This design was run with a modified .lib file in place of the original IHP SG13G2 PDK's. Gate delays, capacitances and power were changed (see the excerpt below), so these are not the results of the original IHP SG13G2. The PDK's .lef, .gds and wire RC files are unchanged.

==> src/rtl/fetch_pkg.sv <==
// Shared types and constants for the instruction fetch stage.
package fetch_pkg;

    typedef enum logic [1:0] {
        REQ,
        WAIT,
        FLUSH
    } t_fetch_state;

    localparam int unsigned FIFO_DEPTH  = 2;
    localparam int unsigned INSTR_BYTES = 4;

endpackage

==> src/rtl/fetch_fifo.sv <==
// Small shifting register FIFO holding fetched {instr, pc} pairs; entry 0 is the head.
module fetch_fifo
    import fetch_pkg::*;
#(
    parameter int unsigned ADDR_WIDTH  = 64,
    parameter int unsigned INSTR_WIDTH = 32,
    localparam int unsigned CW         = $clog2(FIFO_DEPTH + 1)
) (
    input  logic                   i_clk,
    input  logic                   i_arstn,
    input  logic                   i_push,
    input  logic                   i_pop,
    input  logic                   i_clear,
    input  logic [INSTR_WIDTH-1:0] i_instr,
    input  logic [ADDR_WIDTH-1:0]  i_pc,
    output logic [CW-1:0]          o_count,
    output logic [INSTR_WIDTH-1:0] o_head_instr,
    output logic [ADDR_WIDTH-1:0]  o_head_pc
);

    logic [INSTR_WIDTH-1:0] instr_q [FIFO_DEPTH];
    logic [INSTR_WIDTH-1:0] instr_d [FIFO_DEPTH];
    logic [ADDR_WIDTH-1:0]  pc_q    [FIFO_DEPTH];
    logic [ADDR_WIDTH-1:0]  pc_d    [FIFO_DEPTH];
    logic [CW-1:0]          count_q;
    logic [CW-1:0]          count_d;
    logic [CW-1:0]          wr_idx;
    logic                   pop_ok;
    logic                   push_ok;

    assign pop_ok  = i_pop && (count_q != '0);
    assign push_ok = i_push && ((count_q < CW'(FIFO_DEPTH)) || pop_ok);

    always_comb begin
        instr_d = instr_q;
        pc_d    = pc_q;
        count_d = count_q;
        wr_idx  = count_q;
        if (i_clear) begin
            count_d = '0;
        end else begin
            if (pop_ok) begin
                for (int i = 0; i < int'(FIFO_DEPTH) - 1; i++) begin
                    instr_d[i] = instr_q[i+1];
                    pc_d[i]    = pc_q[i+1];
                end
                wr_idx  = count_q - CW'(1);
                count_d = count_q - CW'(1);
            end
            // The push lands in the slot just past the (post-pop) last entry.
            if (push_ok) begin
                for (int i = 0; i < int'(FIFO_DEPTH); i++) begin
                    if (CW'(i) == wr_idx) begin
                        instr_d[i] = i_instr;
                        pc_d[i]    = i_pc;
                    end
                end
                count_d = count_d + CW'(1);
            end
        end
    end

    always_ff @(posedge i_clk or negedge i_arstn) begin
        if (!i_arstn) begin
            count_q <= '0;
            for (int i = 0; i < int'(FIFO_DEPTH); i++) begin
                instr_q[i] <= '0;
                pc_q[i]    <= '0;
            end
        end else begin
            count_q <= count_d;
            instr_q <= instr_d;
            pc_q    <= pc_d;
        end
    end

    assign o_count      = count_q;
    assign o_head_instr = instr_q[0];
    assign o_head_pc    = pc_q[0];

endmodule

==> src/rtl/fetch_unit.sv <==
// Instruction fetch stage: PC, single-outstanding imem request FSM and a 2-entry fetch buffer.
module fetch_unit
    import fetch_pkg::*;
#(
    parameter int unsigned          ADDR_WIDTH  = 64,
    parameter int unsigned          INSTR_WIDTH = 32,
    parameter logic [ADDR_WIDTH-1:0] RESET_PC   = '0
) (
    input  logic                   i_clk,
    input  logic                   i_arstn,
    output logic                   o_imem_req_valid,
    input  logic                   i_imem_req_ready,
    output logic [ADDR_WIDTH-1:0]  o_imem_req_addr,
    input  logic                   i_imem_rsp_valid,
    input  logic [INSTR_WIDTH-1:0] i_imem_rsp_data,
    input  logic                   i_redirect,
    input  logic [ADDR_WIDTH-1:0]  i_redirect_pc,
    output logic                   o_instr_valid,
    input  logic                   i_decode_ready,
    output logic [INSTR_WIDTH-1:0] o_instr,
    output logic [ADDR_WIDTH-1:0]  o_instr_pc,
    output logic [ADDR_WIDTH-1:0]  o_instr_pc_plus4
);

    localparam int unsigned          CW         = $clog2(FIFO_DEPTH + 1);
    localparam logic [ADDR_WIDTH-1:0] PC_INC    = ADDR_WIDTH'(INSTR_BYTES);
    localparam logic [ADDR_WIDTH-1:0] ALIGN_MSK = ~ADDR_WIDTH'(INSTR_BYTES - 1);

    t_fetch_state           state_q;
    logic [ADDR_WIDTH-1:0]  pc_q;
    logic [ADDR_WIDTH-1:0]  req_pc_q;

    logic [CW-1:0]          fifo_count;
    logic [INSTR_WIDTH-1:0] head_instr;
    logic [ADDR_WIDTH-1:0]  head_pc;
    logic                   slot_free;
    logic                   req_valid;
    logic                   handshake;
    logic                   rsp_owed;
    logic                   push;
    logic                   pop;

    // The slot check deliberately ignores a same-cycle pop so the FIFO can never overflow.
    assign slot_free = fifo_count < CW'(FIFO_DEPTH);
    // Gated by reset so the request is quiet while reset is held.
    assign req_valid = i_arstn && (state_q == REQ) && slot_free;
    assign handshake = req_valid && i_imem_req_ready;
    assign rsp_owed  = (state_q == WAIT) || (state_q == FLUSH);

    assign push = !i_redirect && (state_q == WAIT) && i_imem_rsp_valid;
    assign pop  = !i_redirect && o_instr_valid && i_decode_ready;

    always_ff @(posedge i_clk or negedge i_arstn) begin
        if (!i_arstn) begin
            state_q  <= REQ;
            pc_q     <= RESET_PC & ALIGN_MSK;
            req_pc_q <= '0;
        end else if (i_redirect) begin
            pc_q <= i_redirect_pc & ALIGN_MSK;
            if (rsp_owed && i_imem_rsp_valid) begin
                state_q <= REQ;
            end else if (rsp_owed || handshake) begin
                state_q <= FLUSH;
            end else begin
                state_q <= REQ;
            end
        end else begin
            unique case (state_q)
                REQ: begin
                    if (handshake) begin
                        req_pc_q <= pc_q;
                        pc_q     <= pc_q + PC_INC;
                        state_q  <= WAIT;
                    end
                end
                WAIT, FLUSH: begin
                    if (i_imem_rsp_valid) begin
                        state_q <= REQ;
                    end
                end
                default: state_q <= REQ;
            endcase
        end
    end

    fetch_fifo #(
        .ADDR_WIDTH  (ADDR_WIDTH),
        .INSTR_WIDTH (INSTR_WIDTH)
    ) u_fetch_fifo (
        .i_clk        (i_clk),
        .i_arstn      (i_arstn),
        .i_push       (push),
        .i_pop        (pop),
        .i_clear      (i_redirect),
        .i_instr      (i_imem_rsp_data),
        .i_pc         (req_pc_q),
        .o_count      (fifo_count),
        .o_head_instr (head_instr),
        .o_head_pc    (head_pc)
    );

    assign o_imem_req_valid = req_valid;
    assign o_imem_req_addr  = req_valid ? pc_q : '0;
    assign o_instr_valid    = fifo_count != '0;
    assign o_instr          = o_instr_valid ? head_instr : '0;
    assign o_instr_pc       = o_instr_valid ? head_pc : '0;
    assign o_instr_pc_plus4 = o_instr_valid ? head_pc + PC_INC : '0;

endmodule

==> config.mk <==
export PLATFORM = ihp-sg13g2
export DESIGN_NAME = fetch_unit
export DESIGN_NICKNAME = d
export VERILOG_FILES = /design/src/rtl/fetch_pkg.sv /design/src/rtl/fetch_fifo.sv /design/src/rtl/fetch_unit.sv
export SDC_FILE = /design/constraint.sdc
export NUM_CORES = 1
export LEC_CHECK = 0
export ABC_AREA = 1
export BUFFER_PORTS_ARGS = -buffer_cell sg13g2_buf_2
export CORE_ASPECT_RATIO = 1.2
export CORE_UTILIZATION = 40
export CTS_CLUSTER_DIAMETER = 80
export DETAILED_ROUTE_END_ITERATION = 16
export LIB_FILES = /design/modified/sg13g2_stdcell_typ_1p20V_25C.lib
export PLACE_DENSITY = 0.65
export SLEW_MARGIN = 40
export SYNTH_ARGS = -nofsm -noshare
export SYNTH_HDL_FRONTEND = slang
export SYNTH_SLANG_ARGS = --single-unit
==> constraint.sdc <==
create_clock -name i_clk -period 3.22 [get_ports i_clk]
set_clock_uncertainty 0.05 [all_clocks]
set_input_delay 0.161 -clock i_clk [delete_from_list [all_inputs] [get_ports i_clk]]
set_output_delay 0.161 -clock i_clk [all_outputs]
set_load 0.01 [all_outputs]
==> ihp-sg13g2_excerpts/config.mk <==
# From ihp-sg13g2/config.mk (excerpt)
# The design's config.mk overrides what is set with ?=.
export DONT_USE_CELLS += \
sg13g2_lgcp_1 \
sg13g2_sighold \
sg13g2_slgcp_1 \
sg13g2_dfrbp_2
export IO_PLACER_V ?= Metal2
export IO_PLACER_H ?= Metal3
export CORE_MARGIN ?= 17.5
export PLACE_DENSITY ?= 0.65
export MIN_ROUTING_LAYER    ?= Metal2
export MAX_ROUTING_LAYER    ?= Metal5
==> ihp-sg13g2_excerpts/tech.lef <==
# From ihp-sg13g2/lef/sg13g2_tech.lef (excerpt)
LAYER Metal2
  TYPE ROUTING ;
  DIRECTION VERTICAL ;
  PITCH 0.48 ;
  WIDTH 0.20 ;
END Metal2
LAYER Metal3
  TYPE ROUTING ;
  DIRECTION HORIZONTAL ;
  PITCH 0.42 ;
  WIDTH 0.20 ;
END Metal3
LAYER Metal4
  TYPE ROUTING ;
  DIRECTION VERTICAL ;
  PITCH 0.48 ;
  WIDTH 0.20 ;
END Metal4
LAYER Metal5
  TYPE ROUTING ;
  DIRECTION HORIZONTAL ;
  PITCH 0.42 ;
  WIDTH 0.20 ;
END Metal5
# From ihp-sg13g2/lef/sg13g2_stdcell.lef (excerpt)
SITE CoreSite
  CLASS CORE ;
  SIZE 0.48 BY 3.78 ;
END CoreSite
==> ihp-sg13g2_excerpts/setRC.tcl <==
# From ihp-sg13g2/setRC.tcl (excerpt)
# Resistance in kohm and capacitance in pF, per um of wire. Final timing uses extracted values instead.
set_layer_rc -layer Metal2 -resistance 2.53519E-03 -capacitance 1.69121E-04
set_layer_rc -layer Metal3 -resistance 1.54329E-03 -capacitance 1.82832E-04
set_layer_rc -layer Metal4 -resistance 6.31424E-04 -capacitance 1.66454E-04
set_layer_rc -layer Metal5 -resistance 6.84051E-04 -capacitance 8.57431E-05
set_wire_rc -signal -resistance 2.07259E-03 -capacitance 1.73072E-04
set_wire_rc -clock -resistance 2.48603E-03 -capacitance 1.44812E-04
==> ihp-sg13g2_excerpts/modified/cells.lib <==
/* Modified .lib (not the original IHP SG13G2 values) */
/* An excerpt, not the whole library; the values are the modified ones that the flow read. It holds,
   for a selection of cell families, the type with the most total area after synthesis of the first
   run. Some cells of the worst setup path after synthesis of the first run are included. Some of
   that path's arcs have their delay table, with only the index points near the path's slews and
   loads. Further tables are examples, with their first few index points only. Other cells,
   attributes and tables are omitted. */
/* /design/modified/sg13g2_stdcell_typ_1p20V_25C.lib (modified) */
library (sg13g2_stdcell_typ_1p20V_25C) {
  delay_model : table_lookup;
  capacitive_load_unit (1,pf);
  leakage_power_unit : "1pW";
  time_unit : "1ns";
  voltage_unit : "1V";
  nom_voltage : 1.2;
  power_lut_template (POWER_7x7ds1) {
    variable_1 : input_transition_time;
    variable_2 : total_output_net_capacitance;
  }
  lu_table_template (TIMING_DELAY_7x7ds1) {
    variable_1 : input_net_transition;
    variable_2 : total_output_net_capacitance;
  }
  power_lut_template (passive_POWER_7x1ds1) {
    variable_1 : input_transition_time;
  }
  cell (sg13g2_a21oi_1) {
    area : 9.072;
    cell_leakage_power : 103.029;
    pin (Y) {
      direction : "output";
      function : "!((A1*A2)+B1)";
      max_capacitance : 0.3;
      timing () {
        related_pin : "A1";
        timing_sense : negative_unate;
        timing_type : combinational;
        cell_rise (TIMING_DELAY_7x7ds1) {
          index_1 ("0.0186, 0.0966");
          index_2 ("0.001, 0.0234, 0.039");
          values ( \
            "0.0628597, 0.239462, 0.360106", \
            "0.0973481, 0.282957, 0.404169" \
          );
        }
      }
    }
    pin (A1) {
      direction : "input";
      capacitance : 0.00352629;
    }
    pin (A2) {
      direction : "input";
      capacitance : 0.0035679;
    }
    pin (B1) {
      direction : "input";
      capacitance : 0.0033676;
    }
  }
  cell (sg13g2_and3_1) {
    area : 12.7008;
    cell_leakage_power : 253.725;
    pin (X) {
      direction : "output";
      function : "(A*B*C)";
      max_capacitance : 0.3;
      timing () {
        related_pin : "A";
        timing_sense : positive_unate;
        timing_type : combinational;
        cell_rise (TIMING_DELAY_7x7ds1) {
          index_1 ("0.0186, 0.0966, 0.174");
          index_2 ("0.001, 0.0234");
          values ( \
            "0.111476, 0.20523", \
            "0.150908, 0.245294", \
            "0.179613, 0.275902" \
          );
        }
      }
    }
    pin (A) {
      direction : "input";
      capacitance : 0.00291608;
    }
    pin (B) {
      direction : "input";
      capacitance : 0.00289157;
    }
    pin (C) {
      direction : "input";
      capacitance : 0.00290085;
    }
  }
  cell (sg13g2_buf_1) {
    area : 7.2576;
    cell_leakage_power : 150.031;
    pin (X) {
      direction : "output";
      function : "A";
      max_capacitance : 0.3;
    }
    pin (A) {
      direction : "input";
      capacitance : 0.00219549;
    }
  }
  cell (sg13g2_buf_4) {
    area : 14.5152;
    pin (X) {
      direction : "output";
      function : "A";
      max_capacitance : 1.2;
      timing () {
        related_pin : "A";
        timing_sense : positive_unate;
        timing_type : combinational;
        cell_fall (TIMING_DELAY_7x7ds1) {
          index_1 ("0.0186, 0.0966");
          index_2 ("0.001, 0.0936");
          values ( \
            "0.0530779, 0.107649", \
            "0.0848683, 0.140297" \
          );
        }
      }
    }
    pin (A) {
      direction : "input";
      capacitance : 0.00359109;
    }
  }
  cell (sg13g2_dfrbpq_1) {
    area : 48.9888;
    cell_leakage_power : 653.46;
    pin (Q) {
      direction : "output";
      function : "IQ";
      max_capacitance : 0.3;
      timing () {
        related_pin : "CLK";
        timing_sense : non_unate;
        timing_type : rising_edge;
        cell_rise (TIMING_DELAY_7x7ds1) {
          index_1 ("0.0186, 0.0966");
          index_2 ("0.001, 0.0234");
          values ( \
            "0.12505, 0.177245", \
            "0.155106, 0.207762" \
          );
        }
      }
    }
    pin (CLK) {
      direction : "input";
      capacitance : 0.00218805;
      internal_power () {
        rise_power (passive_POWER_7x1ds1) {
          index_1 ("0.0186, 0.0966");
          values ( \
            "0.0151341, 0.0146049" \
          );
        }
      }
    }
    pin (D) {
      direction : "input";
      capacitance : 0.0011215;
    }
    pin (RESET_B) {
      direction : "input";
      capacitance : 0.00401846;
    }
    ff (IQ,IQN) {
      clear : "RESET_B'";
      clocked_on : "CLK";
      next_state : "D";
    }
  }
  cell (sg13g2_inv_1) {
    area : 5.4432;
    cell_leakage_power : 76.2339;
    pin (Y) {
      direction : "output";
      function : "!(A)";
      max_capacitance : 0.3;
    }
    pin (A) {
      direction : "input";
      capacitance : 0.00283878;
    }
  }
  cell (sg13g2_inv_4) {
    area : 10.8864;
    pin (Y) {
      direction : "output";
      function : "!(A)";
      max_capacitance : 1.2;
      timing () {
        related_pin : "A";
        timing_sense : negative_unate;
        timing_type : combinational;
        cell_fall (TIMING_DELAY_7x7ds1) {
          index_1 ("0.0186, 0.0966");
          index_2 ("0.001, 0.0936");
          values ( \
            "0.020656, 0.0915852", \
            "0.040615, 0.14945" \
          );
        }
      }
    }
    pin (A) {
      direction : "input";
      capacitance : 0.0111089;
    }
  }
  cell (sg13g2_nand2_1) {
    area : 7.2576;
    cell_leakage_power : 93.4324;
    pin (Y) {
      direction : "output";
      function : "!(A*B)";
      max_capacitance : 0.3;
    }
    pin (A) {
      direction : "input";
      capacitance : 0.00300137;
    }
    pin (B) {
      direction : "input";
      capacitance : 0.00309724;
    }
  }
  cell (sg13g2_nand2_2) {
    area : 10.8864;
    pin (Y) {
      direction : "output";
      function : "!(A*B)";
      max_capacitance : 0.6;
      timing () {
        related_pin : "A";
        timing_sense : negative_unate;
        timing_type : combinational;
        cell_fall (TIMING_DELAY_7x7ds1) {
          index_1 ("0.0186, 0.0966, 0.174");
          index_2 ("0.001, 0.0468");
          values ( \
            "0.0355315, 0.164463", \
            "0.0622902, 0.217453", \
            "0.077388, 0.263479" \
          );
        }
      }
    }
    pin (A) {
      direction : "input";
      capacitance : 0.00581528;
    }
    pin (B) {
      direction : "input";
      capacitance : 0.00594166;
    }
  }
  cell (sg13g2_nor2_1) {
    area : 7.2576;
    cell_leakage_power : 89.5574;
    pin (Y) {
      direction : "output";
      function : "!(A+B)";
      max_capacitance : 0.3;
      internal_power () {
        related_pin : "B";
        rise_power (POWER_7x7ds1) {
          index_1 ("0.0186, 0.0966, 0.174");
          index_2 ("0.001, 0.0234");
          values ( \
            "0.00223291, 0.00265055", \
            "0.00214952, 0.00239736", \
            "0.00230356, 0.00237525" \
          );
        }
      }
    }
    pin (A) {
      direction : "input";
      capacitance : 0.00273661;
    }
    pin (B) {
      direction : "input";
      capacitance : 0.00262715;
    }
  }
  cell (sg13g2_nor2b_2) {
    area : 12.7008;
    pin (Y) {
      direction : "output";
      function : "!(A+!B_N)";
      max_capacitance : 0.6;
      timing () {
        related_pin : "A";
        timing_sense : negative_unate;
        timing_type : combinational;
        cell_rise (TIMING_DELAY_7x7ds1) {
          index_1 ("0.0186, 0.0966, 0.174");
          index_2 ("0.001, 0.0468, 0.078");
          values ( \
            "0.0331797, 0.180271, 0.277659", \
            "0.0554097, 0.218422, 0.315962", \
            "0.0666395, 0.254688, 0.353618" \
          );
        }
      }
    }
    pin (A) {
      direction : "input";
      capacitance : 0.00510449;
    }
    pin (B_N) {
      direction : "input";
      capacitance : 0.00241242;
    }
  }
  cell (sg13g2_o21ai_1) {
    area : 9.072;
    cell_leakage_power : 179.829;
    pin (Y) {
      direction : "output";
      function : "!((A1+A2)*B1)";
      max_capacitance : 0.3;
      timing () {
        related_pin : "A1";
        timing_sense : negative_unate;
        timing_type : combinational;
        cell_rise (TIMING_DELAY_7x7ds1) {
          index_1 ("0.0186, 0.0966");
          index_2 ("0.001, 0.0234, 0.039");
          values ( \
            "0.05481, 0.183374, 0.271407", \
            "0.0781856, 0.209946, 0.298211" \
          );
        }
      }
      internal_power () {
        related_pin : "B1";
        rise_power (POWER_7x7ds1) {
          index_1 ("0.0186, 0.0966, 0.174");
          index_2 ("0.001, 0.0234, 0.039");
          values ( \
            "0.00195054, 0.00254204, 0.00253326", \
            "0.0017739, 0.00227019, 0.00231508", \
            "0.00194467, 0.00210359, 0.00226063" \
          );
        }
      }
    }
    pin (A1) {
      direction : "input";
      capacitance : 0.00296696;
    }
    pin (A2) {
      direction : "input";
      capacitance : 0.00293973;
    }
    pin (B1) {
      direction : "input";
      capacitance : 0.00282447;
    }
  }
  cell (sg13g2_tielo) {
    area : 7.2576;
    cell_leakage_power : 68.8391;
    pin (L_LO) {
      direction : "output";
      function : "0";
    }
  }
  cell (sg13g2_xnor2_1) {
    area : 14.5152;
    cell_leakage_power : 183.081;
    pin (Y) {
      direction : "output";
      function : "!(A^B)";
      max_capacitance : 0.3;
      timing () {
        related_pin : "A";
        timing_sense : non_unate;
        timing_type : combinational;
        cell_rise (TIMING_DELAY_7x7ds1) {
          index_1 ("0.0186, 0.0966");
          index_2 ("0.001, 0.0234, 0.039");
          values ( \
            "0.0527642, 0.180823, 0.268057", \
            "0.0794797, 0.212026, 0.299613" \
          );
        }
      }
    }
    pin (A) {
      direction : "input";
      capacitance : 0.00624019;
    }
    pin (B) {
      direction : "input";
      capacitance : 0.00564802;
    }
  }
}
(results with the modified .lib)
# Yosys cells after proc, flatten, opt, wreduce, memory -nomap -nowiden
# Cells that the tools add are included.
dict set report classes {
  mux 25
  magnitude_cmp 1
  n_reduce_logical 24
  eq_ne 5
  bitwise 1
  add_sub_neg 4
}
# cell n
set op_table {}
lappend op_table {{64-bit two-way mux} 10}
lappend op_table {{64-bit by 3-bit adder with 64-bit output, second input constant} 2}
lappend op_table {{128-bit two-way mux} 1}
lappend op_table {{32-bit two-way mux} 4}
lappend op_table {{2-bit two-way mux} 9}
lappend op_table {{1-bit logical AND} 10}
lappend op_table {{3-bit inequality test, second input constant} 2}
lappend op_table {{3-bit AND reduction} 2}
lappend op_table {{2-bit nonzero test} 3}
lappend op_table {{2-bit logical NOT} 2}
lappend op_table {{2-bit case mux with 2 select lines} 1}
lappend op_table {{2-bit AND reduction} 2}
lappend op_table {{1-bit logical OR} 3}
lappend op_table {{2-bit by 1-bit adder with 2-bit output, second input constant} 1}
lappend op_table {{1-bit by 2-bit equality test with 1-bit output, first input constant} 1}
lappend op_table {{2-bit by 1-bit equality test with 1-bit output, second input constant} 1}
lappend op_table {{2-bit equality test, second input constant} 1}
lappend op_table {{2-bit less-than comparator, second input constant} 1}
lappend op_table {{2-bit OR reduction} 1}
lappend op_table {{2-bit by 1-bit subtractor with 2-bit output, second input constant} 1}
lappend op_table {{1-bit logical NOT} 1}
lappend op_table {{1-bit NOT} 1}
dict set report totals {
  register_bits 324
  word_cells 68
}

# Logic depth before layout (Yosys ltp)
# Gate-level depths: netlist of the first run.
dict set report logic_depth {
  word_depth 9
  mapped_depth 25
  ltp_nobuf 22
}

# Hierarchy
# From an unflattened synthesis of the first run, not the netlist that was laid out.
dict set report unflattened {
  hier_cells 2349
  hier_area_um2 32639.2
}
# module cells_each n_inst area_each_um2 seq_area_each_um2
set modules_own_cells {}
lappend modules_own_cells {fetch_fifo 1074 1 16859.4 9503.8}
lappend modules_own_cells {fetch_unit 1275 1 15779.8 6172.6}

# Worst setup path after synthesis of the first run
# No wires, ideal clock.
dict set report synth_path {
  path_type {flip-flop to output port}
  start {register u_fetch_fifo.pc_q (netlist bit u_fetch_fifo.o_head_pc[2])}
  end {output port o_instr_pc_plus4[57]}
  t_required_ps 3009
  stages_incl_launch_ff 24
  path_slack_ps 549
  path_buffers 1
  arrival_time_ps 2460
  path_cell_list {dfrbpq_1 nand2_2 nor3_2 nand2_2 nor3_2 nand2_2 nor3_2 nand2_2 nor3_2 nor2b_2 nand2_2 nor2b_2 nand2_2 nor2b_2 nand3_1 nor3_2 nand3_1 buf_4 nor2_2 inv_4 nor2_2 nand2b_2 nor2b_1 nor2_2}
}
dict set report synth_between {
  elab_chain_len 2
}
# item line
set synth_rtl {}
lappend synth_rtl {{start: declaration} fetch_fifo.sv:23} ;# logic [ADDR_WIDTH-1:0] pc_q [FIFO_DEPTH];
lappend synth_rtl {{start signal: assignment} fetch_fifo.sv:73} ;# pc_q <= pc_d;
lappend synth_rtl {{64-bit by 3-bit adder with 64-bit output} fetch_unit.sv:107} ;# assign o_instr_pc_plus4 = o_instr_valid ? head_pc + PC_INC : '0;
lappend synth_rtl {{64-bit two-way mux} fetch_unit.sv:107}
lappend synth_rtl {{end: declaration} fetch_unit.sv:22} ;# output logic [ADDR_WIDTH-1:0] o_instr_pc_plus4
# Every way passes these cells.

# Worst setup path after layout of the first run
dict set report layout_path {
  start {register u_fetch_fifo.pc_q (netlist bit u_fetch_fifo.o_head_pc[3])}
  end {output port o_instr_pc_plus4[35]}
}
# Same word-level chain as after synthesis.

# Use of the excerpt's cells after synthesis of the first run
# lib_cell n area_um2
set synth_cells_by_type {}
lappend synth_cells_by_type {dfrbpq_1 318 15578.4}
lappend synth_cells_by_type {o21ai_1 532 4826.3}
lappend synth_cells_by_type {nor2_1 324 2351.5}
lappend synth_cells_by_type {inv_1 325 1769.0}
lappend synth_cells_by_type {nand2_1 175 1270.1}
lappend synth_cells_by_type {buf_1 174 1262.8}
lappend synth_cells_by_type {a21oi_1 60 544.3}
lappend synth_cells_by_type {xnor2_1 30 435.5}
lappend synth_cells_by_type {nand2_2 15 163.3}
lappend synth_cells_by_type {nor2b_2 6 76.2}
lappend synth_cells_by_type {buf_4 5 72.6}
lappend synth_cells_by_type {inv_4 3 32.7}
lappend synth_cells_by_type {and3_1 2 25.4}
lappend synth_cells_by_type {tielo 1 7.3}
lappend synth_cells_by_type {{other types (18)} 248 2552.9}
lappend synth_cells_by_type {{all cells} 2218 30968.2}

# Cell delays on the worst setup path before layout of the first run
# No wires, ideal clock.
dict set report synth_launch {
  path_type {flip-flop to output port}
  launch_clock_arrival_ns 0.0000
}
# lib_cell arc edge_in_out input_transition_ns fanout load_cap_pF cell_delay_ns out_arrival_ns
set synth_arcs {}
lappend synth_arcs {dfrbpq_1 {CLK to Q} {rise to rise} 0.0000 4 0.0150 0.1504 0.1504}
lappend synth_arcs {nand2_2 {A to Y} {rise to fall} 0.0567 3 0.0094 0.0747 0.2252}
lappend synth_arcs {nor3_2 {C to Y} {fall to rise} 0.0598 3 0.0117 0.1165 0.3416}
lappend synth_arcs {nand2_2 {A to Y} {rise to fall} 0.1230 3 0.0102 0.1008 0.4424}
lappend synth_arcs {nor3_2 {C to Y} {fall to rise} 0.0764 3 0.0117 0.1222 0.5646}
lappend synth_arcs {nand2_2 {A to Y} {rise to fall} 0.1254 3 0.0102 0.1014 0.6660}
lappend synth_arcs {nor3_2 {C to Y} {fall to rise} 0.0769 4 0.0148 0.1375 0.8035}
lappend synth_arcs {nand2_2 {A to Y} {rise to fall} 0.1447 1 0.0049 0.0864 0.8899}
lappend synth_arcs {nor3_2 {C to Y} {fall to rise} 0.0623 3 0.0083 0.1002 0.9900}
lappend synth_arcs {nor2b_2 {B_N to Y} {rise to rise} 0.1012 3 0.0117 0.1618 1.1518}
lappend synth_arcs {nand2_2 {A to Y} {rise to fall} 0.0769 3 0.0115 0.0895 1.2413}
lappend synth_arcs {nor2b_2 {A to Y} {fall to rise} 0.0815 4 0.0146 0.0987 1.3400}
lappend synth_arcs {nand2_2 {A to Y} {rise to fall} 0.0939 1 0.0050 0.0747 1.4148}
lappend synth_arcs {nor2b_2 {A to Y} {fall to rise} 0.0650 4 0.0119 0.0836 1.4984}
lappend synth_arcs {nand3_1 {A to Y} {rise to fall} 0.0798 2 0.0074 0.1351 1.6335}
lappend synth_arcs {nor3_2 {C to Y} {fall to rise} 0.1195 4 0.0121 0.1366 1.7701}
lappend synth_arcs {nand3_1 {A to Y} {rise to fall} 0.1338 1 0.0034 0.1207 1.8907}
lappend synth_arcs {buf_4 {A to X} {fall to fall} 0.0930 7 0.0251 0.0978 1.9885}
lappend synth_arcs {nor2_2 {B to Y} {fall to rise} 0.0307 3 0.0167 0.0903 2.0788}
lappend synth_arcs {inv_4 {A to Y} {rise to fall} 0.0959 3 0.0102 0.0512 2.1300}
lappend synth_arcs {nor2_2 {B to Y} {fall to rise} 0.0342 5 0.0178 0.0956 2.2256}
lappend synth_arcs {nand2b_2 {B to Y} {rise to fall} 0.0997 2 0.0048 0.0757 2.3014}
lappend synth_arcs {nor2b_1 {B_N to Y} {fall to fall} 0.0539 1 0.0049 0.0902 2.3916}
lappend synth_arcs {nor2_2 {B to Y} {fall to rise} 0.0327 1 0.0100 0.0682 2.4599}
dict set report synth_path_end {
  arrival_time_ns 2.4599
  t_required_ns 3.0090
  path_slack_ns 0.5491
}

(results with the modified .lib)
==> out/qor.csv, run 1 <==
stage;metric;value;unit
logic_synthesis;top-count cell post-synth;o21ai_1;
clock_network;CTS tree;built;
drt;wire per inst;26.9;µm
sta;max-slew headroom at the worst pin;82.6;%
run_status;status;finished, final reports clean;
pwr;peak supply drop;0.00809;V
finish;share of post-route cells with drive strength above 1;18.4;%
logic_synthesis;cells after synthesis;2218;
logic_synthesis;FF+latch count, synth;318;
global_route;vias in the first global route;16117;
logic_synthesis;Commonest cells post-synth;o21ai_1, inv_1, nor2_1;
global_route;initial antenna violation count;0;
finish;Util after Layout;49.4;%
global_route;total track usage;9.69;%
sta;Final Cycle Share;95.8;%
logic_synthesis;Avg Inst Size Synth;14.0;µm²
critical_path;crit path launch type;flip-flop;
die;initial core utilization;40.4;%
placed_design;dpl cell area;0.0343;mm²
sta;setup tns final;0;ns
drt;total iterations of the first detailed-routing run;5;
sta;Max Freq;0.324;GHz
placed_design;number of buffers added on ports;323;
worst_hold_path;Min-Delay Path Class;input port to flip-flop;
finish;cell area after layout;0.0378;mm²
logic_synthesis;top cells by area, synth;dfrbpq_1, o21ai_1, nor2_1;
die;tap cells;0;
clock_network;H-tree depth;3;
sta;Slew @ Worst Pin;0.435;ns
logic_synthesis;sequential cell area fraction in the yosys report;50.3;%
die;Core ar.;0.0766;mm²
sta;unrepaired setup endpoints after global routing;yes;
finish;area delta synth->final;22.2;%
logic_synthesis;Netlist cell types;32;
die;Die Wd;289;µm
critical_path;Critical Path AT;2.87;ns
clock_network;# hold bufs at CTS;0;
logic_synthesis;Synth Flop Type;dfrbpq_1;
sta;min Tclk post-route;3.08;ns
clock_network;root buf cell;buf_16;
drt;initial DRC count;931;
clock_network;clock-pin slew on the worst setup and hold paths;0.02;ns
critical_path;critical path class;flip-flop to output pin;
logic_synthesis;cell area after synthesis;0.0310;mm²
clock_network;CTS max path bufs;3;
die;DIE HEIGHT;340;µm
sta;max-fanout violation count;0;
drt;DR DRC count;0;
clock_network;clk sink count;318;
clock_network;latest clock arrival within the worst-skew pair;0.22;ns
critical_path;Worst Path Max Fanout;3;
global_route;Overflow after GRT;0;
critical_path;Critical Path Most Common Cell;nand2_2;
placed_design;Routability Congestion;0.561;
clock_network;CTS Buf Count;50;
critical_path;CP max stage delay;0.15;ns
critical_path;CP Capture Type;output pin;
global_route;global-route wire length before repair;113;mm
logic_synthesis;top cell type's share of synthesized area;50.3;%
finish;Final nets;2863;
pwr;leak pwr;3190;nW
pwr;power per cell area;442;mW/mm²
die;row count;80;
global_route;largest net degree at the start of global routing;9;
die;die area;0.0982;mm²
sta;final setup vio count;0;
logic_synthesis;Synth Warn #;1;
drt;Final ANT Viol Nets;0;
drt;Via Count;16322;
sta;final number of hold-violating endpoints;0;
critical_path;slowest stage cell, crit path;dfrbpq_2;
critical_path;CP required;3.01;ns
pwr;Tot Pwr;16.7;mW
drt;final WL;74.5;mm
die;I/O pin total;328;
sta;Pins Over Slew Limit;0;
drt;Vias per Instance;5.89;
logic_synthesis;Yosys top cell by area;dfrbpq_1;
placed_design;DPL Wire Length;59.5;mm
run;Max Cap Viol;0;
finish;ant diodes;0;
[logic make-up after synthesis]
group	after synthesis	share of synthesized area [%]
other	1	0.0234
and+or+nand+nor	683	17.9
AOI/OAI and AO/OA	646	19.3
buffers and inverters	539	11.0
DFF	318	50.3
xor gates and xnor gates	31	1.45
[power breakdown]
part	switching (mW)	internal (mW)
Clock	1.10	3.95
Combinational	1.17	0.906
Sequential	0.419	9.17
[through the flow]
step	setup slack (ns)	hold WS, ns	instances
6_report	0.136	0.0582	2769
3_3_place_gp	0.0949	0.187	2603
2_1_floorplan	0.549	0.176	2219
4_1_cts	-0.0151	0.0206	2745
3_5_place_dp	0.0107	0.189	2603
5_1_grt	-0.108	0.0239	2769
[worst max-delay path: cells and delay by family, from the launching register on]
family / cells / cell delay [ns]
buffers and inverters: 5 / 0.43
flip-flops: 1 / 0.15
AO/OA/AOI/OAI: 1 / 0.06
AND/OR/NAND/NOR: 19 / 1.99
[registers in the layout, indices dropped and copies added, names as in the netlist]
signal                     cells
req_pc_q                      62
u_fetch_fifo.o_head_instr     32
pc_q                          62
state_q                        2
u_fetch_fifo.pc_q             62
u_fetch_fifo.o_count           2
u_fetch_fifo.o_head_pc        64
u_fetch_fifo.instr_q          32
[placed cells by master, fill, tap and decap left out, types with 9 or more instances in the layout]
cell,netlist,routed
o21ai_1,532,532
buf_2,3,341
buf_1,174,334
inv_1,325,323
nor2_1,324,315
dfrbpq_1,318,315
nand2_1,175,169
a21oi_1,60,60
buf_16,0,57
a22oi_1,48,48
nor3_1,47,39
nand3_1,35,35
xnor2_1,30,30
inv_2,27,29
nor3_2,17,25
nor2b_1,27,24
nand2_2,15,21
nor2_2,7,16
nand4_1,9,9
nor2b_2,6,9
[final cells by class]
type | instances | area (µm²)
clock inverter | 1 | 10.9
tie | 2 | 14.5
clock buffer | 59 | 2620
multi-input combinational | 1360 | 12100
sequential | 318 | 15600
inverter | 355 | 2000
timing repair buffer | 674 | 5510
fill | 4564 | 38800
[timing repair]
| item | CTS | global route |
|---|---|---|
| gates cloned | 0 | 0 |
| setup buffers | 83 | 41 |
| resized for setup | 10 | 29 |
| setup endpoints to repair | 21 | 56 |
| pin swaps | 20 | 50 |
[routing by layer]
layer	vias to the layer above	wire length, µm	track usage [%]	part of all wire [%]
Metal3	513	33700	15.7	45
Metal5	-	23	0	0.031
Metal4	5	3750	0.648	5.0
Metal2	7336	37000	23.2	50
Metal1	8468	-	-	-
[worst paths after layout]
kind,startpoint,to,slack [ns],depth (start not counted)
min in group asynchronous,i_arstn,u_fetch_fifo.instr_q[6],0.23,2
min,i_imem_rsp_data[1],u_fetch_fifo.o_head_instr[1],0.06,3
min reg2reg,u_fetch_fifo.pc_q[18],u_fetch_fifo.pc_q[18],0.19,2
max in group asynchronous,i_arstn,pc_q[5],1.82,8
max reg2reg,pc_q[3],pc_q[57],0.20,23
max,u_fetch_fifo.o_head_pc[3],o_instr_pc_plus4[35],0.14,25
No activity file was read; power rests on OpenSTA's default activity.
==> run 2, diff against run 1 <==
--- a/config.mk
+++ b/config.mk
@@ -5,14 +5,13 @@
 export SDC_FILE = /design/constraint.sdc
 export NUM_CORES = 1
 export LEC_CHECK = 0
-export ABC_AREA = 1
 export BUFFER_PORTS_ARGS = -buffer_cell sg13g2_buf_2
 export CORE_ASPECT_RATIO = 1.2
 export CORE_UTILIZATION = 40
 export CTS_CLUSTER_DIAMETER = 80
 export DETAILED_ROUTE_END_ITERATION = 16
 export LIB_FILES = /design/modified/sg13g2_stdcell_typ_1p20V_25C.lib
-export PLACE_DENSITY = 0.65
+export PLACE_DENSITY = 0.64
 export SLEW_MARGIN = 40
 export SYNTH_ARGS = -nofsm -noshare
 export SYNTH_HDL_FRONTEND = slang
(results with the modified .lib)
==> run 2 against run 1 <==
Net effect: power fell by 4.9%; first-iteration DRC count rose by 6.2%; setup slack better by 0.50 ns; sequential share of layout area is 0.47 points higher; register-to-register slack gained 0.95 ns; sequential cell count unchanged; highest routed layer is now Metal4.
==> out/qor.csv, run 2 <==
stage;metric;value;unit;change
drt;Vias per Instance;6.26;;+6.2%
drt;Via Count;14486;;-11%
logic_synthesis;Commonest cells post-synth;dfrbpq_1, and2_1, a21oi_1;;
logic_synthesis;post-synthesis compound-gate area fraction;8.63;%;-11 points
finish;commonest non-fill, non-tap cell in the layout;buf_2;;
sta;setup tns final;0;ns;unchanged
logic_synthesis;Synth Flop Type;dfrbpq_1;;
pwr;switching power;2.25;mW;-16%
pwr;Logic pwr share;8.9;%;-3.5 points
finish;share of post-route cells with drive strength above 1;17.4;%;-0.96 points
clock_network;CTS max path bufs;3;;unchanged
global_route;largest net degree at the start of global routing;9;;unchanged
pwr;leak pwr;3610;nW;+13%
die;row count;82;;+2.5%
sta;final setup vio count;0;;unchanged
pwr;Clock power frac;32.2;%;+2.0 points
die;DIE HEIGHT;349;µm;+2.9%
logic_synthesis;Yosys top cell by area;dfrbpq_1;;
die;die area;0.104;mm²;+5.7%
drt;initial DRC count;989;;+6.2%
clock_network;CTS Buf Count;50;;unchanged
logic_synthesis;Netlist cell types;33;;+3.1%
die;initial core utilization;40.7;%;+0.25 points
sta;Pins Over Slew Limit;0;;unchanged
logic_synthesis;Synth Warn #;1;;unchanged
pwr;switching share of power;14.2;%;-1.9 points
drt;Metal2 wire length;35.4;mm;-4.5%
pwr;Reg power frac;58.8;%;+1.4 points
drt;final WL;70.9;mm;-4.9%
finish;ant diodes;0;;unchanged
logic_synthesis;Avg Inst Size Synth;16.8;µm²;+21%
sta;Final Cycle Share;80.3;%;-16 points
finish;most frequent cells in the layout;buf_2, dfrbpq_1, and2_1;;
placed_design;pre-CTS setup slack;0.893;ns;+0.882 ns
die;tap cells;0;;unchanged
drt;wire per inst;30.6;µm;+14%
clock_network;latest clock arrival within the worst-skew pair;0.23;ns;about the same
logic_synthesis;mux cell area share after synthesis;9.74;%;+9.7 points
logic_synthesis;top-count cell post-synth;dfrbpq_1;;
clock_network;post-CTS setup buffer count;0;;-100%
clock_network;clock-pin slew on the worst setup and hold paths;0.02;ns;about the same
clock_network;# hold bufs at CTS;12;;+12
logic_synthesis;top cell type's share of synthesized area;47.3;%;-3.1 points
drt;Detail Route Metal4 WL;2.78;mm;-26%
drt;total iterations of the first detailed-routing run;5;;unchanged
drt;Highest Signal Layer;Metal4;;
logic_synthesis;simple-gate share of the synthesized area;22.5;%;+4.6 points
pwr;power per cell area;425;mW/mm²;-3.8%
worst_hold_path;Min-Delay Path Class;input port to flip-flop;;
critical_path;CP Capture Type;output pin;;
logic_synthesis;cell area after synthesis;0.0330;mm²;+6.5%
logic_synthesis;cells after synthesis;1958;;-12%
sta;min Tclk post-route;2.58;ns;-0.499 ns
placed_design;number of buffers added on ports;323;;unchanged
drt;DR DRC count;0;;unchanged
clock_network;CTS tree;built;;
clock_network;post-CTS sizing;0;;-10
die;Core ar.;0.0811;mm²;+5.8%
drt;routed wl Metal3;32.8;mm;-2.8%
sta;final number of hold-violating endpoints;0;;unchanged
die;I/O pin total;328;;unchanged
pwr;peak supply drop;0.00632;V;-22%
sta;Max Freq;0.387;GHz;+19%
placed_design;DPL Wire Length;57.7;mm;-3.0%
sta;max-fanout violation count;0;;unchanged
die;Die Wd;297;µm;+2.8%
logic_synthesis;FF+latch count, synth;318;;unchanged
logic_synthesis;top cells by area, synth;dfrbpq_1, mux2_1, and2_1;;
clock_network;H-tree depth;3;;unchanged
sta;max-slew headroom at the worst pin;73.7;%;-8.9 points
sta;Slew @ Worst Pin;0.658;ns;+0.223 ns
global_route;initial antenna violation count;0;;unchanged
logic_synthesis;largest family of logic cells by synthesized area;simple AND/OR/NAND/NOR gates;;
sta;unrepaired setup endpoints after global routing;no;;
finish;number of flip-flops under the largest register name;64;;unchanged
global_route;vias in the first global route;14916;;-7.5%
sta;setup ws final;0.636;ns;+0.499 ns
run;Max Cap Viol;0;;unchanged
logic_synthesis;xor and xnor area share after synthesis;2.07;%;+0.62 points
clock_network;root buf cell;buf_16;;
critical_path;Critical Path AT;2.37;ns;-0.50 ns
pwr;internal power;13.6;mW;-2.8%
global_route;Overflow after GRT;0;;unchanged
drt;Final ANT Viol Nets;0;;unchanged
critical_path;Worst Path Max Fanout;8;;+5
logic_synthesis;sequential cell area fraction in the yosys report;47.3;%;-3.1 points
global_route;global-route wire length before repair;108;mm;-4.7%
placed_design;Routability Congestion;0.528;;-6.0%
clock_network;clk sink count;318;;unchanged
critical_path;CP required;3.01;ns;about the same
run_status;status;finished, final reports clean;;
critical_path;crit path launch type;flip-flop;;
global_route;total track usage;8.85;%;-0.84 points
finish;Final nets;2407;;-16%
finish;area delta synth->final;13.5;%;
critical_path;critical path class;flip-flop to output pin;;
-- run 2: cell types whose count changed after synthesis, sizes merged, moves of 51 or more --
cell   before  now
o21ai     532   77
inv       355   30
and2        0  240
mux2        0  177
nor2      331  181
a21oi      60  209
nand2     190   81
buf       184  277
nand3      35   86
-- run 2: per-stage QoR --
stage / power [mW] / hold WS (ns) / area, µm² / cells / util (%)
global route: 16.3 / 0.000962 / 37400 / 2313 / 46.1
detailed placement: 10.8 / 0.194 / 34500 / 2240 / 42.6
global placement: 10.7 / 0.194 / 34500 / 2240 / 42.6
floorplan: 10.7 / 0.184 / 33000 / 1959 / -
finish: 15.9 / 0.0433 / 37400 / 2313 / 46.1
CTS: 16.0 / 0.000173 / 37400 / 2312 / 46.1
-- run 2: logic make-up after synthesis --
family / after synthesis
AO/OA/AOI/OAI: 307
other: 1
multiplexers: 177
buffers and inverters: 307
AND/OR/NAND/NOR: 801
flip-flops: 318
XOR/XNOR: 47
-- run 2: cell type report --
| cell class | count | area [µm²] |
|---|---|---|
| repair buffers | 571 | 4850 |
| tie cells | 2 | 14.5 |
| multi-input cells | 1332 | 14200 |
| fillers | 4740 | 43700 |
| clock buffers | 60 | 2650 |
| inverters | 30 | 163 |
| flip-flops and latches | 318 | 15600 |
-- run 2: power groups by stage --
stage / registers [mW] / logic, mW / clock network [mW]
floorplan: 8.98 / 1.70 / 0
global placement: 9.38 / 1.37 / 0
detailed placement: 9.42 / 1.40 / 0
CTS: 9.37 / 1.42 / 5.16
global route: 9.47 / 1.56 / 5.31
finish: 9.35 / 1.42 / 5.12
-- run 2: final timing paths --
| kind | slack [ns] | end | start | cells after the start |
|---|---|---|---|---|
| hold reg to reg | 0.20 | u_fetch_fifo.o_head_pc[1] | u_fetch_fifo.o_head_pc[1] | 1 |
| max in group asynchronous | 1.81 | pc_q[60] | i_arstn | 8 |
| min in group asynchronous | 0.24 | pc_q[17] | i_arstn | 2 |
| hold / removal | 0.04 | pc_q[23] | i_redirect_pc[23] | 3 |
| setup / recovery | 0.64 | o_instr_pc_plus4[61] | u_fetch_fifo.o_head_pc[2] | 10 |
| setup reg to reg | 1.15 | pc_q[45] | pc_q[18] | 7 |
-- run 2: critical path, cell delays in order, from the launching register on --
cell	delay (ns)
dfrbpq_1	0.22
and4_1	0.32
and3_1	0.33
buf_1	0.16
nand3_1	0.17
buf_1	0.18
buf_1	0.19
buf_1	0.17
nor3_2	0.14
mux2_1	0.19
buf_2	0.07
-- run 2: routing by layer --
layer,vias up,GRT usage (%)
Metal1,7520,-
Metal4,0,0.520
Metal2,6623,21.1
Metal5,-,0
Metal3,343,14.5
==> run 3, diff against run 2 <==
==> constraint.sdc (replaced) <==
create_clock -name i_clk -period 2.6 [get_ports i_clk]
set_clock_uncertainty 0.05 [all_clocks]
set_input_delay 0.13 -clock i_clk [delete_from_list [all_inputs] [get_ports i_clk]]
set_output_delay 0.13 -clock i_clk [all_outputs]
set_load 0.01 [all_outputs]
(results with the modified .lib)
==> run 3 against run 2 <==
Net effect: cell count grew 1.7%; largest cell class unchanged; die area is the same; register-to-register slack lost 0.76 ns; first-iteration DRC count shrank 15%; design area grew 1.5%.
==> out/qor.csv, run 3 (synthesis results as in run 2) <==
stage;metric;value;unit;change
run_status;status;finished, final reports clean;;
die;row count;82;;unchanged
sta;final number of hold-violating endpoints;0;;unchanged
finish;most frequent cells in the layout;buf_2, dfrbpq_1, and2_1;;
placed_design;Routability Congestion;0.537;;+1.7%
pwr;leak pwr;3580;nW;-0.75%
placed_design;DPL Wire Length;57.8;mm;+0.30%
critical_path;Critical Path AT;2.24;ns;-0.13 ns
global_route;Overflow after GRT;0;;unchanged
drt;Detail Route Metal4 WL;3.23;mm;+16%
critical_path;CP required;2.42;ns;-0.59 ns
die;tap cells;0;;unchanged
critical_path;Crit Reg-Reg Endpoint;u_fetch_fifo.o_head_instr[24];;
clock_network;CTS tree;built;;
die;I/O pin total;328;;unchanged
drt;Via Count;14475;;-0.076%
sta;Pins Over Slew Limit;0;;unchanged
drt;total iterations of the first detailed-routing run;5;;unchanged
global_route;largest net degree at the start of global routing;9;;unchanged
drt;Metal2 wire length;35.5;mm;+0.37%
die;die area;0.104;mm²;unchanged
sta;max-fanout violation count;0;;unchanged
die;initial core utilization;40.7;%;unchanged
clock_network;clock-pin slew on the worst setup and hold paths;0.02;ns;about the same
global_route;vias in the first global route;14984;;+0.46%
finish;ant diodes;0;;unchanged
drt;Final ANT Viol Nets;0;;unchanged
pwr;Tot Pwr;19.7;mW;+24%
clock_network;latest clock arrival within the worst-skew pair;0.23;ns;about the same
run;Max Cap Viol;0;;unchanged
clock_network;CTS max path bufs;3;;unchanged
drt;DR DRC count;0;;unchanged
critical_path;RR Startpoint;u_fetch_fifo.o_count[1];;
critical_path;CP endpoint;o_instr_pc_plus4[56];;
worst_hold_path;Min-Delay Path Class;input port to flip-flop;;
clock_network;post-CTS sizing;0;;unchanged
finish;area delta synth->final;15.2;%;
critical_path;CP Capture Type;output pin;;
die;DIE HEIGHT;349;µm;unchanged
sta;Max Freq;0.413;GHz;
clock_network;root buf cell;buf_16;;
global_route;total track usage;8.82;%;-0.026 points
finish;Final nets;2446;;+1.6%
finish;commonest non-fill, non-tap cell in the layout;buf_2;;
clock_network;H-tree depth;3;;unchanged
critical_path;Critical Path Most Common Cell;buf_2;;
critical_path;slowest stage cell, crit path;nand3_1;;
critical_path;critical path class;flip-flop to output pin;;
drt;routed wl Metal3;32.5;mm;-0.84%
pwr;peak supply drop;0.00619;V;-2.0%
sta;min Tclk post-route;2.42;ns;
die;Die Wd;297;µm;unchanged
finish;number of flip-flops under the largest register name;64;;unchanged
sta;final setup vio count;0;;unchanged
sta;unrepaired setup endpoints after global routing;no;;
clock_network;clk sink count;318;;unchanged
drt;wire per inst;30.3;µm;-1.3%
critical_path;r2r setup slk;0.39;ns;-0.76 ns
drt;initial DRC count;839;;-15%
critical_path;worst-path cell chain;and4_1 > and3_1 > nand3_1 > buf_2 > buf_1 > nor4_2 > mux2_1 > buf_2;;
clock_network;CTS Buf Count;51;;+2.0%
sta;Final Cycle Share;93.1;%;
die;Core ar.;0.0811;mm²;unchanged
drt;final WL;71.2;mm;+0.44%
global_route;initial antenna violation count;1;;+1
finish;share of post-route cells with drive strength above 1;17.5;%;+0.044 points
placed_design;number of buffers added on ports;323;;unchanged
critical_path;Worst Setup SP;u_fetch_fifo.o_head_pc[2];;
critical_path;crit path launch type;flip-flop;;
finish;Util after Layout;46.8;%;+0.69 points
critical_path;Reg2Reg Depth;8;;+1
global_route;global-route wire length before repair;108;mm;about the same
sta;setup tns final;0;ns;unchanged
critical_path;Worst Path Max Fanout;7;;-1
sta;max-slew headroom at the worst pin;81.7;%;+8.0 points
drt;Vias per Instance;6.15;;-1.8%
pwr;power per cell area;518;mW/mm²;+22%
critical_path;CP max stage delay;0.33;ns;about the same
sta;Slew @ Worst Pin;0.459;ns;-0.200 ns
## run 3: worst min path at each step
stage / startpoint / depth (start not counted) / slack (ns) / end
final: i_imem_rsp_data[19] / 3 / 0.04 / u_fetch_fifo.o_head_instr[19]
after global routing: i_redirect_pc[38] / 3 / 0.0009 / pc_q[38]
after global placement: u_fetch_fifo.o_head_pc[1] / 1 / 0.19 / u_fetch_fifo.o_head_pc[1]
after CTS: i_imem_rsp_data[30] / 3 / 0.001 / u_fetch_fifo.o_head_instr[30]
after detailed placement: u_fetch_fifo.o_head_pc[0] / 1 / 0.20 / u_fetch_fifo.o_head_pc[0]
after floorplan: i_arstn / 0 / 0.16 / pc_q[10]
## run 3: final cells by class
cell class                      instances  area [µm²]
Fill cell                            4701       43100
Tie cell                                2        14.5
Timing Repair Buffer                  609        5410
Clock inverter                          3        29.0
Inverter                               30         163
Sequential cell                       318       15600
Multi-Input combinational cell       1332       14200
Clock buffer                           59        2620
## run 3: where the power goes
| part | switching [mW] | total (mW) | internal [mW] |
|---|---|---|---|
| Clock | 1.39 | 6.29 | 4.90 |
| Combinational | 0.697 | 1.81 | 1.11 |
| Sequential | 0.713 | 11.6 | 10.9 |
| Total | 2.80 | 19.7 | 16.9 |
## run 3: per-stage QoR
stage | std cells | setup slack (ns) | hold WS (ns) | instance area (µm²)
CTS | 2351 | 0.130 | 0.00144 | 37900
detailed placement | 2248 | 0.402 | 0.197 | 34600
global placement | 2248 | 0.428 | 0.192 | 34600
finish | 2353 | 0.179 | 0.0396 | 38000
floorplan | 1959 | 1.08 | 0.158 | 33000
global route | 2353 | 0.00500 | 0.000914 | 38000
## run 3: timing repair
item                       CTS  global route
hold endpoints to repair    48             2
setup endpoints to repair    0             2
setup buffers                0             1
hold buffers                41             1
## run 3: metal layers
layer | track usage, % | part of all wire, %
Metal5 | 0 | 0
Metal2 | 20.7 | 50
Metal3 | 14.4 | 46
Metal4 | 0.833 | 4.5
## run 3: worst max-delay path: cells and delay by family (launching register included)
kind                   cells  cell delay [ns]
and+or+nand+nor            4             1.18
DFF                        1             0.22
buffers and inverters      3             0.42
muxes                      1             0.21
